[config.mk]
export PLATFORM = asap7
export DESIGN_NAME = load_store_unit
export DESIGN_NICKNAME = d
export VERILOG_FILES = /design/src/rtl/load_store_unit_pkg.sv /design/src/rtl/load_store_unit_load_align.sv /design/src/rtl/load_store_unit.sv
export SDC_FILE = /design/constraint.sdc
export NUM_CORES = 1
export LEC_CHECK = 0
export ABC_AREA = 1
export BUFFER_PORTS_ARGS = -buffer_cell BUFx4_ASAP7_75t_R
export CORE_MARGIN = 1
export CORE_UTILIZATION = 57
export CORNER = BC
export DETAILED_ROUTE_END_ITERATION = 10
export GPL_TIMING_DRIVEN = 1
export PLACE_DENSITY_LB_ADDON = 0.1
export SETUP_SLACK_MARGIN = 10.0
export SYNTH_ARGS = -nofsm -noshare
export SYNTH_HDL_FRONTEND = slang
export SYNTH_SLANG_ARGS = --single-unit
[constraint.sdc]
# times in ps, capacitances in fF
create_clock -name clk -period 300 [get_ports clk]
set_input_delay 15 -clock clk [delete_from_list [all_inputs] [get_ports clk]]
set_output_delay 15 -clock clk [all_outputs]
set_load 5 [all_outputs]
[src/rtl/load_store_unit_pkg.sv]
// rtl/load_store_unit_pkg.sv - shared encodings for the load/store unit
package load_store_unit_pkg;

    typedef enum logic [1:0] {
        LSU_SIZE_BYTE = 2'b00,
        LSU_SIZE_HALF = 2'b01,
        LSU_SIZE_WORD = 2'b10
    } lsu_size_e;

    typedef enum logic [1:0] {
        LSU_IDLE = 2'b00,
        LSU_BUSY = 2'b01,
        LSU_RESP = 2'b10
    } lsu_state_e;

endpackage

[src/rtl/load_store_unit_load_align.sv]
// rtl/load_store_unit_load_align.sv - load lane select with sign/zero extension
module lsu_load_align
    import load_store_unit_pkg::*;
(
    input  logic [31:0] word_i,
    input  logic [1:0]  offset_i,
    input  logic [1:0]  size_i,
    input  logic        unsigned_i,
    output logic [31:0] data_o
);

    logic [31:0] shifted;
    logic [15:0] half;

    always_comb begin
        shifted = word_i >> {offset_i, 3'b000};
        half    = offset_i[1] ? word_i[31:16] : word_i[15:0];
        case (size_i)
            LSU_SIZE_BYTE: data_o = {{24{shifted[7] & ~unsigned_i}}, shifted[7:0]};
            LSU_SIZE_HALF: data_o = {{16{half[15] & ~unsigned_i}}, half};
            default:       data_o = word_i;
        endcase
    end

endmodule

[src/rtl/load_store_unit.sv]
// rtl/load_store_unit.sv - req/ack memory-access stage; LSU_TIMEOUT_EN adds a bus timeout
module load_store_unit
    import load_store_unit_pkg::*;
#(
    parameter int TIMEOUT_CYCLES = 255
) (
    input  logic        clk,
    input  logic        rst,
    input  logic        reqValid,
    input  logic        reqWrite,
    input  logic [1:0]  reqSize,
    input  logic        reqUnsigned,
    input  logic [31:0] aluResult,
    input  logic [31:0] storeData,
    output logic        stall,
    output logic [31:0] loadData,
    output logic        loadValid,
    output logic        misaligned,
    output logic        busError,
    output logic        memReq,
    output logic        memWe,
    output logic [31:0] memAddr,
    output logic [3:0]  memBe,
    output logic [31:0] memWdata,
    input  logic [31:0] memRdata,
    input  logic        memAck
);

    lsu_state_e  state_q;
    logic        load_valid_q, misaligned_q, mem_req_q, mem_we_q;
    logic [31:0] load_data_q, mem_addr_q, mem_wdata_q;
    logic [3:0]  mem_be_q;
    logic [1:0]  off_q, size_q;
    logic        uns_q;

    logic        legal_d;
    logic [3:0]  be_d;
    logic [31:0] wdata_d;
    logic [31:0] aligned;

    always_comb begin
        legal_d = 1'b0;
        be_d    = 4'b0000;
        wdata_d = storeData;
        case (reqSize)
            LSU_SIZE_BYTE: begin
                legal_d = 1'b1;
                be_d    = 4'b0001 << aluResult[1:0];
                wdata_d = {4{storeData[7:0]}};
            end
            LSU_SIZE_HALF: begin
                legal_d = ~aluResult[0];
                be_d    = aluResult[1] ? 4'b1100 : 4'b0011;
                wdata_d = {2{storeData[15:0]}};
            end
            LSU_SIZE_WORD: begin
                legal_d = (aluResult[1:0] == 2'b00);
                be_d    = 4'b1111;
            end
            default: legal_d = 1'b0;
        endcase
    end

    lsu_load_align u_align (
        .word_i     (memRdata),
        .offset_i   (off_q),
        .size_i     (size_q),
        .unsigned_i (uns_q),
        .data_o     (aligned)
    );

`ifdef LSU_TIMEOUT_EN
    localparam int CW = $clog2(TIMEOUT_CYCLES + 1);
    logic [CW-1:0] cnt_q;
    logic          bus_error_q;
`endif

    always_ff @(posedge clk) begin
        if (rst) begin
            state_q      <= LSU_IDLE;
            load_valid_q <= 1'b0;
            misaligned_q <= 1'b0;
            mem_req_q    <= 1'b0;
            mem_we_q     <= 1'b0;
            load_data_q  <= '0;
            mem_addr_q   <= '0;
            mem_wdata_q  <= '0;
            mem_be_q     <= '0;
            off_q        <= '0;
            size_q       <= '0;
            uns_q        <= 1'b0;
`ifdef LSU_TIMEOUT_EN
            cnt_q        <= '0;
            bus_error_q  <= 1'b0;
`endif
        end else begin
            load_valid_q <= 1'b0;
            misaligned_q <= 1'b0;
`ifdef LSU_TIMEOUT_EN
            bus_error_q  <= 1'b0;
`endif
            case (state_q)
                LSU_IDLE: begin
                    if (reqValid && legal_d) begin
                        mem_req_q   <= 1'b1;
                        mem_we_q    <= reqWrite;
                        mem_addr_q  <= {aluResult[31:2], 2'b00};
                        mem_be_q    <= be_d;
                        mem_wdata_q <= wdata_d;
                        off_q       <= aluResult[1:0];
                        size_q      <= reqSize;
                        uns_q       <= reqUnsigned;
`ifdef LSU_TIMEOUT_EN
                        cnt_q       <= '0;
`endif
                        state_q     <= LSU_BUSY;
                    end else if (reqValid) begin
                        misaligned_q <= 1'b1;
                    end
                end
                LSU_BUSY: begin
                    // An ack on the terminal timeout cycle takes precedence.
                    if (memAck) begin
                        mem_req_q <= 1'b0;
                        mem_we_q  <= 1'b0;
                        if (mem_we_q) begin
                            state_q <= LSU_IDLE;
                        end else begin
                            load_data_q  <= aligned;
                            load_valid_q <= 1'b1;
                            state_q      <= LSU_RESP;
                        end
                    end
`ifdef LSU_TIMEOUT_EN
                    else if (cnt_q == CW'(TIMEOUT_CYCLES - 1)) begin
                        mem_req_q   <= 1'b0;
                        mem_we_q    <= 1'b0;
                        bus_error_q <= 1'b1;
                        state_q     <= LSU_IDLE;
                    end else begin
                        cnt_q <= cnt_q + 1'b1;
                    end
`endif
                end
                LSU_RESP: state_q <= LSU_IDLE;
                default:  state_q <= LSU_IDLE;
            endcase
        end
    end

`ifdef LSU_TIMEOUT_EN
    assign busError = bus_error_q;
`else
    logic unused_timeout;
    assign unused_timeout = (TIMEOUT_CYCLES != 0);
    assign busError       = 1'b0;
`endif

    assign stall      = (state_q == LSU_BUSY) ||
                        (state_q == LSU_IDLE && reqValid && legal_d);
    assign loadData   = load_data_q;
    assign loadValid  = load_valid_q;
    assign misaligned = misaligned_q;
    assign memReq     = mem_req_q;
    assign memWe      = mem_we_q;
    assign memAddr    = mem_addr_q;
    assign memBe      = mem_be_q;
    assign memWdata   = mem_wdata_q;

endmodule

==> results of run 1 <==
==> sequential cells by signal, summed over array words and instances (netlist names) <==
register    count
off_q           2
memBe           4
loadData       32
memReq          1
misaligned      1
state_q         2
memWe           1
uns_q           1
loadValid       1
size_q          2
memAddr        30
memWdata       32
==> cells by family after synthesis <==
| kind of cell | Yosys count | synth area share |
|---|---|---|
| AO/OA/AOI/OAI | 300 | 0.357 |
| buffers and inverters | 192 | 0.117 |
| flip-flops | 109 | 0.362 |
| other | 1 | 0.000498 |
| AND/OR/NAND/NOR | 159 | 0.164 |
==> stage by stage <==
stage / std cells / util / setup slack (ps) / power, W
after global placement: 1014 / 0.723 / 87.7 / 0.000973
after floorplan: 763 / - / 117 / 0.000861
after global routing: 1179 / 0.811 / 79.0 / 0.00138
after CTS: 1179 / 0.811 / 88.9 / 0.00135
final: 1179 / 0.811 / 86.4 / 0.00135
after detailed placement: 1014 / 0.723 / 87.3 / 0.000976
==> metal layers <==
| metal | vias to the layer above | share of wire | track usage |
|---|---|---|---|
| M1 | 3056 | - | - |
| M2 | 3972 | 0.34 | 0.273 |
| M3 | 521 | 0.49 | 0.265 |
| M4 | 137 | 0.11 | 0.0453 |
| M5 | 0 | 0.060 | 0.0541 |
| M6 | 0 | 0 | 0 |
| M7 | - | 0 | 0 |
==> layout by cell type, fill, tap and decap left out, types with 9 or more instances in the layout <==
cell	synthesis	final
BUFx2	46	151
OAI21x1	23	23
DFFHQNx1	109	109
OA21x2	25	25
AOI22x1	9	9
AO21x1	125	125
NOR2x1	26	26
NAND2x1	94	94
AOI21x1	112	112
INVx1	133	133
AND2x2	27	27
BUFx4	0	215
==> path summary, 6_finish.rpt <==
| path | startpoint | endpoint | cells past startpoint |
|---|---|---|---|
| worst min register to register | loadData[2] | loadData[2] | 2 |
| worst max-delay path | state_q[0] | memWdata[27] | 6 |
| worst min-delay path | rst | memWdata[10] | 2 |
| worst max register to register | state_q[0] | memWdata[27] | 6 |
==> final cells by class <==
cell class	count	share of cell area
inverters	136	0.0492
well taps	90	0.0215
clock inverters	2	0.00359
repair buffers	366	0.272
multi-input cells	459	0.377
tie cells	3	0.00108
clock buffers	14	0.0152
flip-flops and latches	109	0.261
==> power breakdown <==
| group | total (W) | switching (W) | internal (W) |
|---|---|---|---|
| Sequential | 0.000600 | 0.0000173 | 0.000583 |
| Clock | 0.000351 | 0.000189 | 0.000162 |
| Combinational | 0.000400 | 0.000214 | 0.000186 |
==> timing repair <==
item	4_1_cts	5_1_grt
hold buffers	149	0
setup buffers	0	0
hold endpoints to repair	77	0
==> metrics.md, run 1 <==
| Metric | Value |
|---|---|
| Root Driver | BUFx4 |
| CTS clk-pin slew, worst paths | 24 ps |
| # IOs | 210 |
| Die H | 14.4 um |
| Setup CP Type | flip-flop to flip-flop |
| RD Place Congestion | 0.604 |
| Final period util | 0.712 |
| Routed Wire Length | 2190 um |
| M3 wire len | 1080 um |
| CP endpoint kind | flip-flop |
| Clock Latency Late Sink | 50 ps |
| DR iter-0 viols | 132 |
| Slowest Stage Delay on Critical Path | 48 ps |
| Number of gates resized after cts | 0 |
| Commonest cells post-synth | 133 x INVx1, 125 x AO21x1, 112 x AOI21x1 |
| Vias | 7686 |
| CTS tree | done |
| Crit path max-delay family | simple AND/OR/NAND/NOR gates |
| Core area | 150 um^2 |
| Yosys top cell by area | DFFHQNx1 |
| FMAX | 4680 MHz |
| Synthesized cell area | 87.9 um^2 |
| Post-synthesis cell count | 761 |
| Syn_area_per_cell | 0.115 um^2 |
| Final worst path period need | 214 ps |
| RSZ-0062 raised after global routing | no |
| Slowest cell on the critical path | DFFHQNx1 |
| CP max FO | 35 |
| GRT overflow | 0 |
| Vias per cell | 6.52 |
| DP Area | 109 um^2 |
| Die width | 14.4 um |
| Area growth from synthesis to layout | 38.6% |
| Post-DP HPWL | 1520 um |
| Cell Chain, Critical Path | NAND2x1 > NOR3x2 > BUFx6f > OAI21x1 > BUFx2 > AOI21x1 |
| Leak pwr | 77.1 nW |
| Async SR Flop Fraction | 0 |
| DRC | 0 |
| Setup Skew | 3.41 ps |
| IO buf count | 206 |
| Clock sinks | 109 |
| Crit path buf inv count | 2 |
| Crit path launch type | flip-flop |
| Most common cell in the synthesized netlist | INVx1 |
| Reg2reg setup slack | 86 ps |
| H-tree levels | 3 |
| Final Max Tran Viols | 0 |
| Most used DFF post-synth | DFFHQNx1 |
| First-pass GRT wire length | 3600 um |
| Area contributors post-synth | DFFHQNx1 36%, AOI21x1 15%, AO21x1 12%, NAND2x1 9.4%, INVx1 6.6% |
| Synth Register Bits | 109 |
| Initial Util | 0.585 |
| M4 WL | 231 um |
| Final Hold Violating Endpoints | 0 |
| Synth top area share | 0.362 |
| Crit path required time | 338 ps |
| Largest vdd supply drop | 0.00484 V |
| Fillers | 727 |
| Wire length on M2 | 746 um |
| Share of layout cells above drive strength 1 | 0.409 |
| Die area | 208 um^2 |
| CTS Buffer Depth | 2 |
| Multi-input gate area | 45.9 um^2 |
| Hold crit path type | primary input to flip-flop |
| GRT Total Usage | 0.131 |
| Largest net degree at the start of global routing | 67 |
| Sequential area share after synthesis | 0.362 |
| Vias in the first global route | 7768 |
| Design area | 122 um^2 |
| Final-report setup violation count | 0 |
| PD cells | 11100 nW/um^2 |
| Setup TNS | 0 ps |
| Row cnt | 45 |
| Slew HR | 0.444 |
| Crit path DAT | 252 ps |
| WL/cell | 1.86 um |
| Hold_ws | 0.634 ps |
| Synthesis warning total | 1 |
| NumNets Final | 1188 |
| Slew @ Worst Pin | 178 ps |
| Pre-Repair DR Iteration Count | 4 |
| Ant. Diodes | 0 |
| FF/Latch Area | 31.8 um^2 |
| Num CTS Buffers | 9 |
| Antenna-violating nets left | 0 |
| Count of different cell masters after synthesis | 22 |
| Total of max-cap violations | 0 |
| Status | finished clean |
(Power assumes the default switching activity.)
==> run 2: changes to the inputs <==
- CORE_UTILIZATION: 57 -> 48
- clock period: 300 -> 182 ps (I/O delays scaled with it)
==> run 2 against run 1 <==
  * Global-route usage shrank 1.7 points
  * Largest cell class unchanged
  * Critical endpoint is now memWdata[18]
  * Cell area rose by 4.1%
  * Worst hold slack improved by 1.8 ps
  * Cell count rose by 4.7%
  * Flip-flop and latch count stayed put
  * Count of clock-buffer cells in the layout did not move
  * Sequential share of layout area down 1.0 points
  * Non-clock buffer count grew 49
  * Via count rose by 1.1%
==> metrics.md, run 2 (synthesis results as in run 1) <==
| Metric | Value |
|---|---|
| CTS clk-pin slew, worst paths | 22 ps |
| Final worst path period need | 176 ps |
| Routed Wire Length | 2280 um |
| Sequential Power Share | 0.432 |
| DR iter-0 viols | 161 |
| Crit path launch type | flip-flop |
| Combinational power share | 0.307 |
| Top Layer Used | M5 |
| Internal cell power | 0.00159 W |
| Pre-Repair DR Iteration Count | 6 |
| Clock sinks | 109 |
| Initial Util | 0.492 |
| Status | finished clean |
| Crit path required time | 220 ps |
| Multi-input gate area | 46.1 um^2 |
| Non-filler cells, final | 1235 |
| Switch Pwr | 0.000690 W |
| NumNets Final | 1237 |
| PD cells | 18000 nW/um^2 |
| Reg2reg start | state_q[1] |
| Final Max Tran Viols | 0 |
| Hold_sp | memRdata[9] |
| Clock power share | 0.260 |
| GRT Total Usage | 0.114 |
| Overall Power | 0.00228 W |
| Fillers | 903 |
| Vias in the first global route | 7589 |
| Slew @ Worst Pin | 124 ps |
| RD Place Congestion | 0.581 |
| FF/Latch Area | 31.8 um^2 |
| FMAX | 5680 MHz |
| RSZ-0062 raised after global routing | yes |
| Sw Ratio | 0.302 |
| WL/cell | 1.85 um |
| Antenna-violating nets left | 0 |
| Largest net degree at the start of global routing | 58 |
| GRT overflow | 0 |
| Vias per cell | 6.29 |
| Die width | 15.5 um |
| Hold endpoint | loadData[9] |
| Commonest cells after routing, fill and taps aside | 214 x BUFx4, 173 x BUFx2, 132 x INVx1 |
| CTS tree | done |
| Placed Instances | 1037 |
| Post-DP HPWL | 1620 um |
| Most common cell after layout, fill and taps aside | BUFx4 |
| Final Hold Violating Endpoints | 0 |
| Slowest Stage Delay on Critical Path | 48 ps |
| First-pass GRT wire length | 3630 um |
| CP endpoint kind | flip-flop |
| IO buf count | 206 |
| # IOs | 210 |
| Die H | 15.5 um |
| Reg2reg setup slack | 6 ps |
| Area growth from synthesis to layout | 44.3% |
| Share of layout cells above drive strength 1 | 0.438 |
| Hold crit path type | primary input to flip-flop |
| Die area | 241 um^2 |
| Vias | 7774 |
| Setup CP Type | flip-flop to flip-flop |
| Core area | 179 um^2 |
| Row cnt | 49 |
| Clock Latency Late Sink | 49 ps |
| CP max FO | 49 |
| Ant. Diodes | 0 |
| DRC | 0 |
| M4 WL | 229 um |
| Largest vdd supply drop | 0.00524 V |
| Crit path DAT | 214 ps |
| Reg2reg end | memWdata[18] |
| Worst hold path depth | 5 |
| Setup Skew | 3.19 ps |
| Slowest cell on the critical path | DFFHQNx1 |
| Leak pwr | 82.4 nW |
| CTS Buffer Depth | 2 |
| Cell Chain, Critical Path | NAND2x2 > INVx1 > BUFx6f > AO21x1 > AOI21x1 |
| Num CTS Buffers | 9 |
| Setup TNS | 0 ps |
| Root Driver | BUFx4 |
| H-tree levels | 3 |
| Slew HR | 0.612 |
| Final-report setup violation count | 0 |
| R2R depth | 5 |
| Total of max-cap violations | 0 |
| M3 wire len | 1060 um |
| Final period util | 0.967 |
| Wire length on M2 | 866 um |
[run 2: worst max path at each step]
stage / startpoint / to / slack, ps
final: state_q[1] / memWdata[18] / 6
after CTS: off_q[1] / loadData[12] / 11
after detailed placement: off_q[1] / loadData[12] / 5
after global routing: state_q[1] / uns_q / 7
after floorplan: size_q[0] / loadData[21] / -0.7
after global placement: off_q[1] / loadData[11] / 9
[run 2: layer usage]
layer / vias to the layer above / track usage
M6: 0 / 0
M5: 0 / 0.0430
M2: 4012 / 0.259
M3: 485 / 0.223
M4: 124 / 0.0312
M7: - / 0
M1: 3153 / -
[run 2: area by class of cell]
class / instances / share of cell area
Timing Repair Buffer: 415 / 0.298
Multi-Input combinational cell: 459 / 0.363
Clock inverter: 1 / 0.000575
Clock buffer: 14 / 0.0162
Tap cell: 98 / 0.0225
Sequential cell: 109 / 0.251
Inverter: 136 / 0.0475
Tie cell: 3 / 0.00103
[run 2: per-stage QoR]
stage               hold slack (ps)  setup WS (ps)  utilization  area (um^2)
finish                         2.41           5.97        0.710          127
global route                  0.371           6.70        0.710          127
CTS                          0.0160           10.8        0.699          125
detailed placement             28.4           4.74        0.619          111
global placement               29.0           9.18        0.619          111
floorplan                      9.11         -0.701            -         87.9
[run 2: timing repair]
action                     in CTS  in global routing
pin swaps                       1                  9
cloned                          0                  3
hold endpoints to repair       96                  8
resized for setup               1                 21
setup endpoints to repair       1                 34
hold buffers                  164                  8
setup buffers                   2                  6
[run 2: power groups by stage]
stage / Combinational [W] / Clock (W) / Sequential (W)
after global routing: 0.000729 / 0.000621 / 0.000989
after detailed placement: 0.000600 / 0 / 0.00102
final: 0.000702 / 0.000594 / 0.000987
after CTS: 0.000681 / 0.000598 / 0.000986
after global placement: 0.000597 / 0 / 0.00102
after floorplan: 0.000399 / 0 / 0.00102
[run 2: critical path, delay by kind of cell (launching register included)]
family,cells,cell delay (ps)
AOI/OAI and AO/OA,2,39
buffers and inverters,2,30
DFF,1,48
and+or+nand+nor,1,16
==> run 3: changes to the inputs <==
- CORE_UTILIZATION: 48 -> 49
- SETUP_SLACK_MARGIN: 10.0 -> 40.0
- SYNTH_HIERARCHICAL: unset -> 1
- SYNTH_MINIMUM_KEEP_SIZE: unset -> 0
==> run 3 against run 2 <==
  * The flow now finishes with violations (setup timing)
  * First-iteration DRC count shrank 17%
  * Worst hold slack gained 0.80 ps
  * Fmax shrank 4.6%
  * Clock skew is essentially flat
  * Critical path depth grew 5
  * Flip-flop and latch count is the same
  * Cell area grew 19%
  * Combinational power grew 40%
  * Sequential share of layout area shrank 3.9 points
  * Cell count grew 6.5%
  * Critical endpoint is now loadData[31]
==> metrics.md, run 3 <==
| Metric | Value |
|---|---|
| Status | finished, violations left |
| Failing checks | setup timing |
| Most used DFF post-synth | DFFHQNx1 |
| Die H | 15.9 um |
| M4 WL | 270 um |
| Clock Latency Late Sink | 50 ps |
| RD Place Congestion | 0.573 |
| Final worst path period need | 185 ps |
| GRT Total Usage | 0.132 |
| Crit path launch type | flip-flop |
| CP max FO | 5 |
| Area growth from synthesis to layout | 57.8% |
| Synth Register Bits | 109 |
| Core area | 191 um^2 |
| R2R depth | 10 |
| Setup TNS | -19.9 ps |
| Vias | 8371 |
| Routed Wire Length | 2680 um |
| Pre-Repair DR Iteration Count | 4 |
| Slowest Stage Delay on Critical Path | 43 ps |
| Vias per cell | 6.37 |
| Clock sinks | 109 |
| Row cnt | 51 |
| Synthesized cell area | 95.3 um^2 |
| Syn_area_per_cell | 0.121 um^2 |
| GRT overflow | 0 |
| Fin util | 0.786 |
| Synthesis warning total | 33 |
| H-tree levels | 3 |
| Crit path required time | 222 ps |
| M3 wire len | 1360 um |
| Commonest cells post-synth | 146 x NAND2x1, 132 x INVx1, 109 x DFFHQNx1 |
| Slowest cell on the critical path | DFFHQNx1 |
| Commonest cells after routing, fill and taps aside | 211 x BUFx4, 176 x BUFx2, 118 x INVx1 |
| First-pass GRT wire length | 4210 um |
| Die width | 15.9 um |
| Initial Util | 0.499 |
| Final period util | 1.01 |
| Yosys top cell by area | DFFHQNx1 |
| DR iter-0 viols | 134 |
| Setup Skew | 3.19 ps |
| FF/Latch Area | 31.8 um^2 |
| Post-synthesis cell count | 785 |
| Cell Chain, Critical Path | INVx3 > NAND2x1 > NAND2x2 > NAND2x2 > NAND2x2 > OAI21x1 > BUFx3 > NAND2x1 > NOR2x1 > AOI211x1 |
| FMAX | 5420 MHz |
| Count of different cell masters after synthesis | 27 |
| Vias in the first global route | 8514 |
| Largest vdd supply drop | 0.00661 V |
| CTS tree | done |
| NumNets Final | 1313 |
| WL/cell | 2.04 um |
| Total of max-cap violations | 0 |
| Slew @ Worst Pin | 120 ps |
| Slew HR | 0.626 |
| Post-DP HPWL | 1720 um |
| Final-report setup violation count | 12 |
| Leak pwr | 106 nW |
| Setup CP Type | flip-flop to flip-flop |
| CP endpoint kind | flip-flop |
| # IOs | 210 |
| IO buf count | 206 |
| Crit path DAT | 225 ps |
| Multi-input gate area | 57.8 um^2 |
| RSZ-0062 raised after global routing | yes |
| Largest net degree at the start of global routing | 38 |
| Ant. Diodes | 0 |
| Most common cell after layout, fill and taps aside | BUFx4 |
| Async SR Flop Fraction | 0 |
| CTS Buffer Depth | 2 |
| Root Driver | BUFx4 |
| Area contributors post-synth | DFFHQNx1 33%, NAND2x1 13%, OAI21x1 13%, AOI21x1 9.7%, INVx1 6.1% |
| Synth top area share | 0.334 |
| Final Hold Violating Endpoints | 0 |
| CTS clk-pin slew, worst paths | 23 ps |
| Worst hold path depth | 6 |
| Antenna-violating nets left | 0 |
| DRC | 0 |
| Most common cell in the synthesized netlist | NAND2x1 |
| Final WS setup | -2.61 ps |
| Fillers | 817 |
| Hold crit path type | primary input to flip-flop |
| Final Max Tran Viols | 0 |
| Die area | 254 um^2 |
| Sequential area share after synthesis | 0.334 |
| PD cells | 16400 nW/um^2 |
| Most used cell, CP | NAND2x2 |
| Wire length on M2 | 918 um |
| Num CTS Buffers | 9 |
| Share of layout cells above drive strength 1 | 0.517 |
run 3: changes by cell type after synthesis, sizes merged, moves of 21 or more:
cell    previous run  this run
OA21              25         4
OAI21             23       106
NAND2             99       159
AO21             125        14
AOI21            112        79
AOI211             0        31
run 3: cell families after synthesis:
| logic type | count (synthesis) | synth area share |
|---|---|---|
| AO/OA/AOI/OAI | 244 | 0.316 |
| AND/OR/NAND/NOR | 238 | 0.236 |
| buffers and inverters | 193 | 0.114 |
| flip-flops | 109 | 0.334 |
| other | 1 | 0.000459 |
run 3: power breakdown:
group | total, W | internal, W | switching [W]
clock | 0.000505 | 0.000186 | 0.000319
sequential | 0.000979 | 0.000960 | 0.0000198
combinational | 0.000980 | 0.000466 | 0.000514
total | 0.00246 | 0.00161 | 0.000853
run 3: through the flow:
step	instance area (um^2)	total power, W	hold slack, ps	worst slack [ps]	instances
floorplan	98.1	0.00153	9.23	-21.4	787
global placement	121	0.00173	31.2	-3.35	1071
detailed placement	121	0.00174	31.6	-5.43	1071
CTS	148	0.00245	0.0217	-0.0428	1297
global route	150	0.00253	0.677	-8.16	1315
finish	150	0.00246	3.20	-2.61	1315
run 3: layout make-up:
type	instances	share of cell area
clock buffers	11	0.00844
well taps	102	0.0198
multi-input cells	482	0.385
repair buffers	469	0.330
inverters	135	0.0417
flip-flops and latches	109	0.211
tie cells	3	0.000873
clock inverters	4	0.00252
run 3: metal layers:
metal	vias up	track usage	part of all wire
M7	-	0	0
M6	0	0	0
M5	0	0.0362	0.048
M4	139	0.0418	0.10
M3	522	0.284	0.51
M2	4407	0.274	0.34
M1	3303	-	-
run 3: timing repair:
item,4_1_cts,5_1_grt
gates resized for setup,150,11
pin swaps,77,33
hold endpoints to repair,104,8
endpoints found under the setup margin,111,120
hold buffers,168,8
gates cloned,25,0
setup buffers,18,10
run 3: final timing paths:
path / startpoint / to / slack (ps)
max: off_q[1] / loadData[31] / -3
max reg2reg: off_q[1] / loadData[31] / -3
min: memRdata[20] / loadData[20] / 3
min reg2reg: loadData[0] / loadData[0] / 37
run 3: worst max-delay path: cells and delay by family (launching register included):
kind	cells	cell delay (ps)
and+or+nand+nor	6	66
DFF	1	43
buffers and inverters	2	40
AOI/OAI and AO/OA	2	23
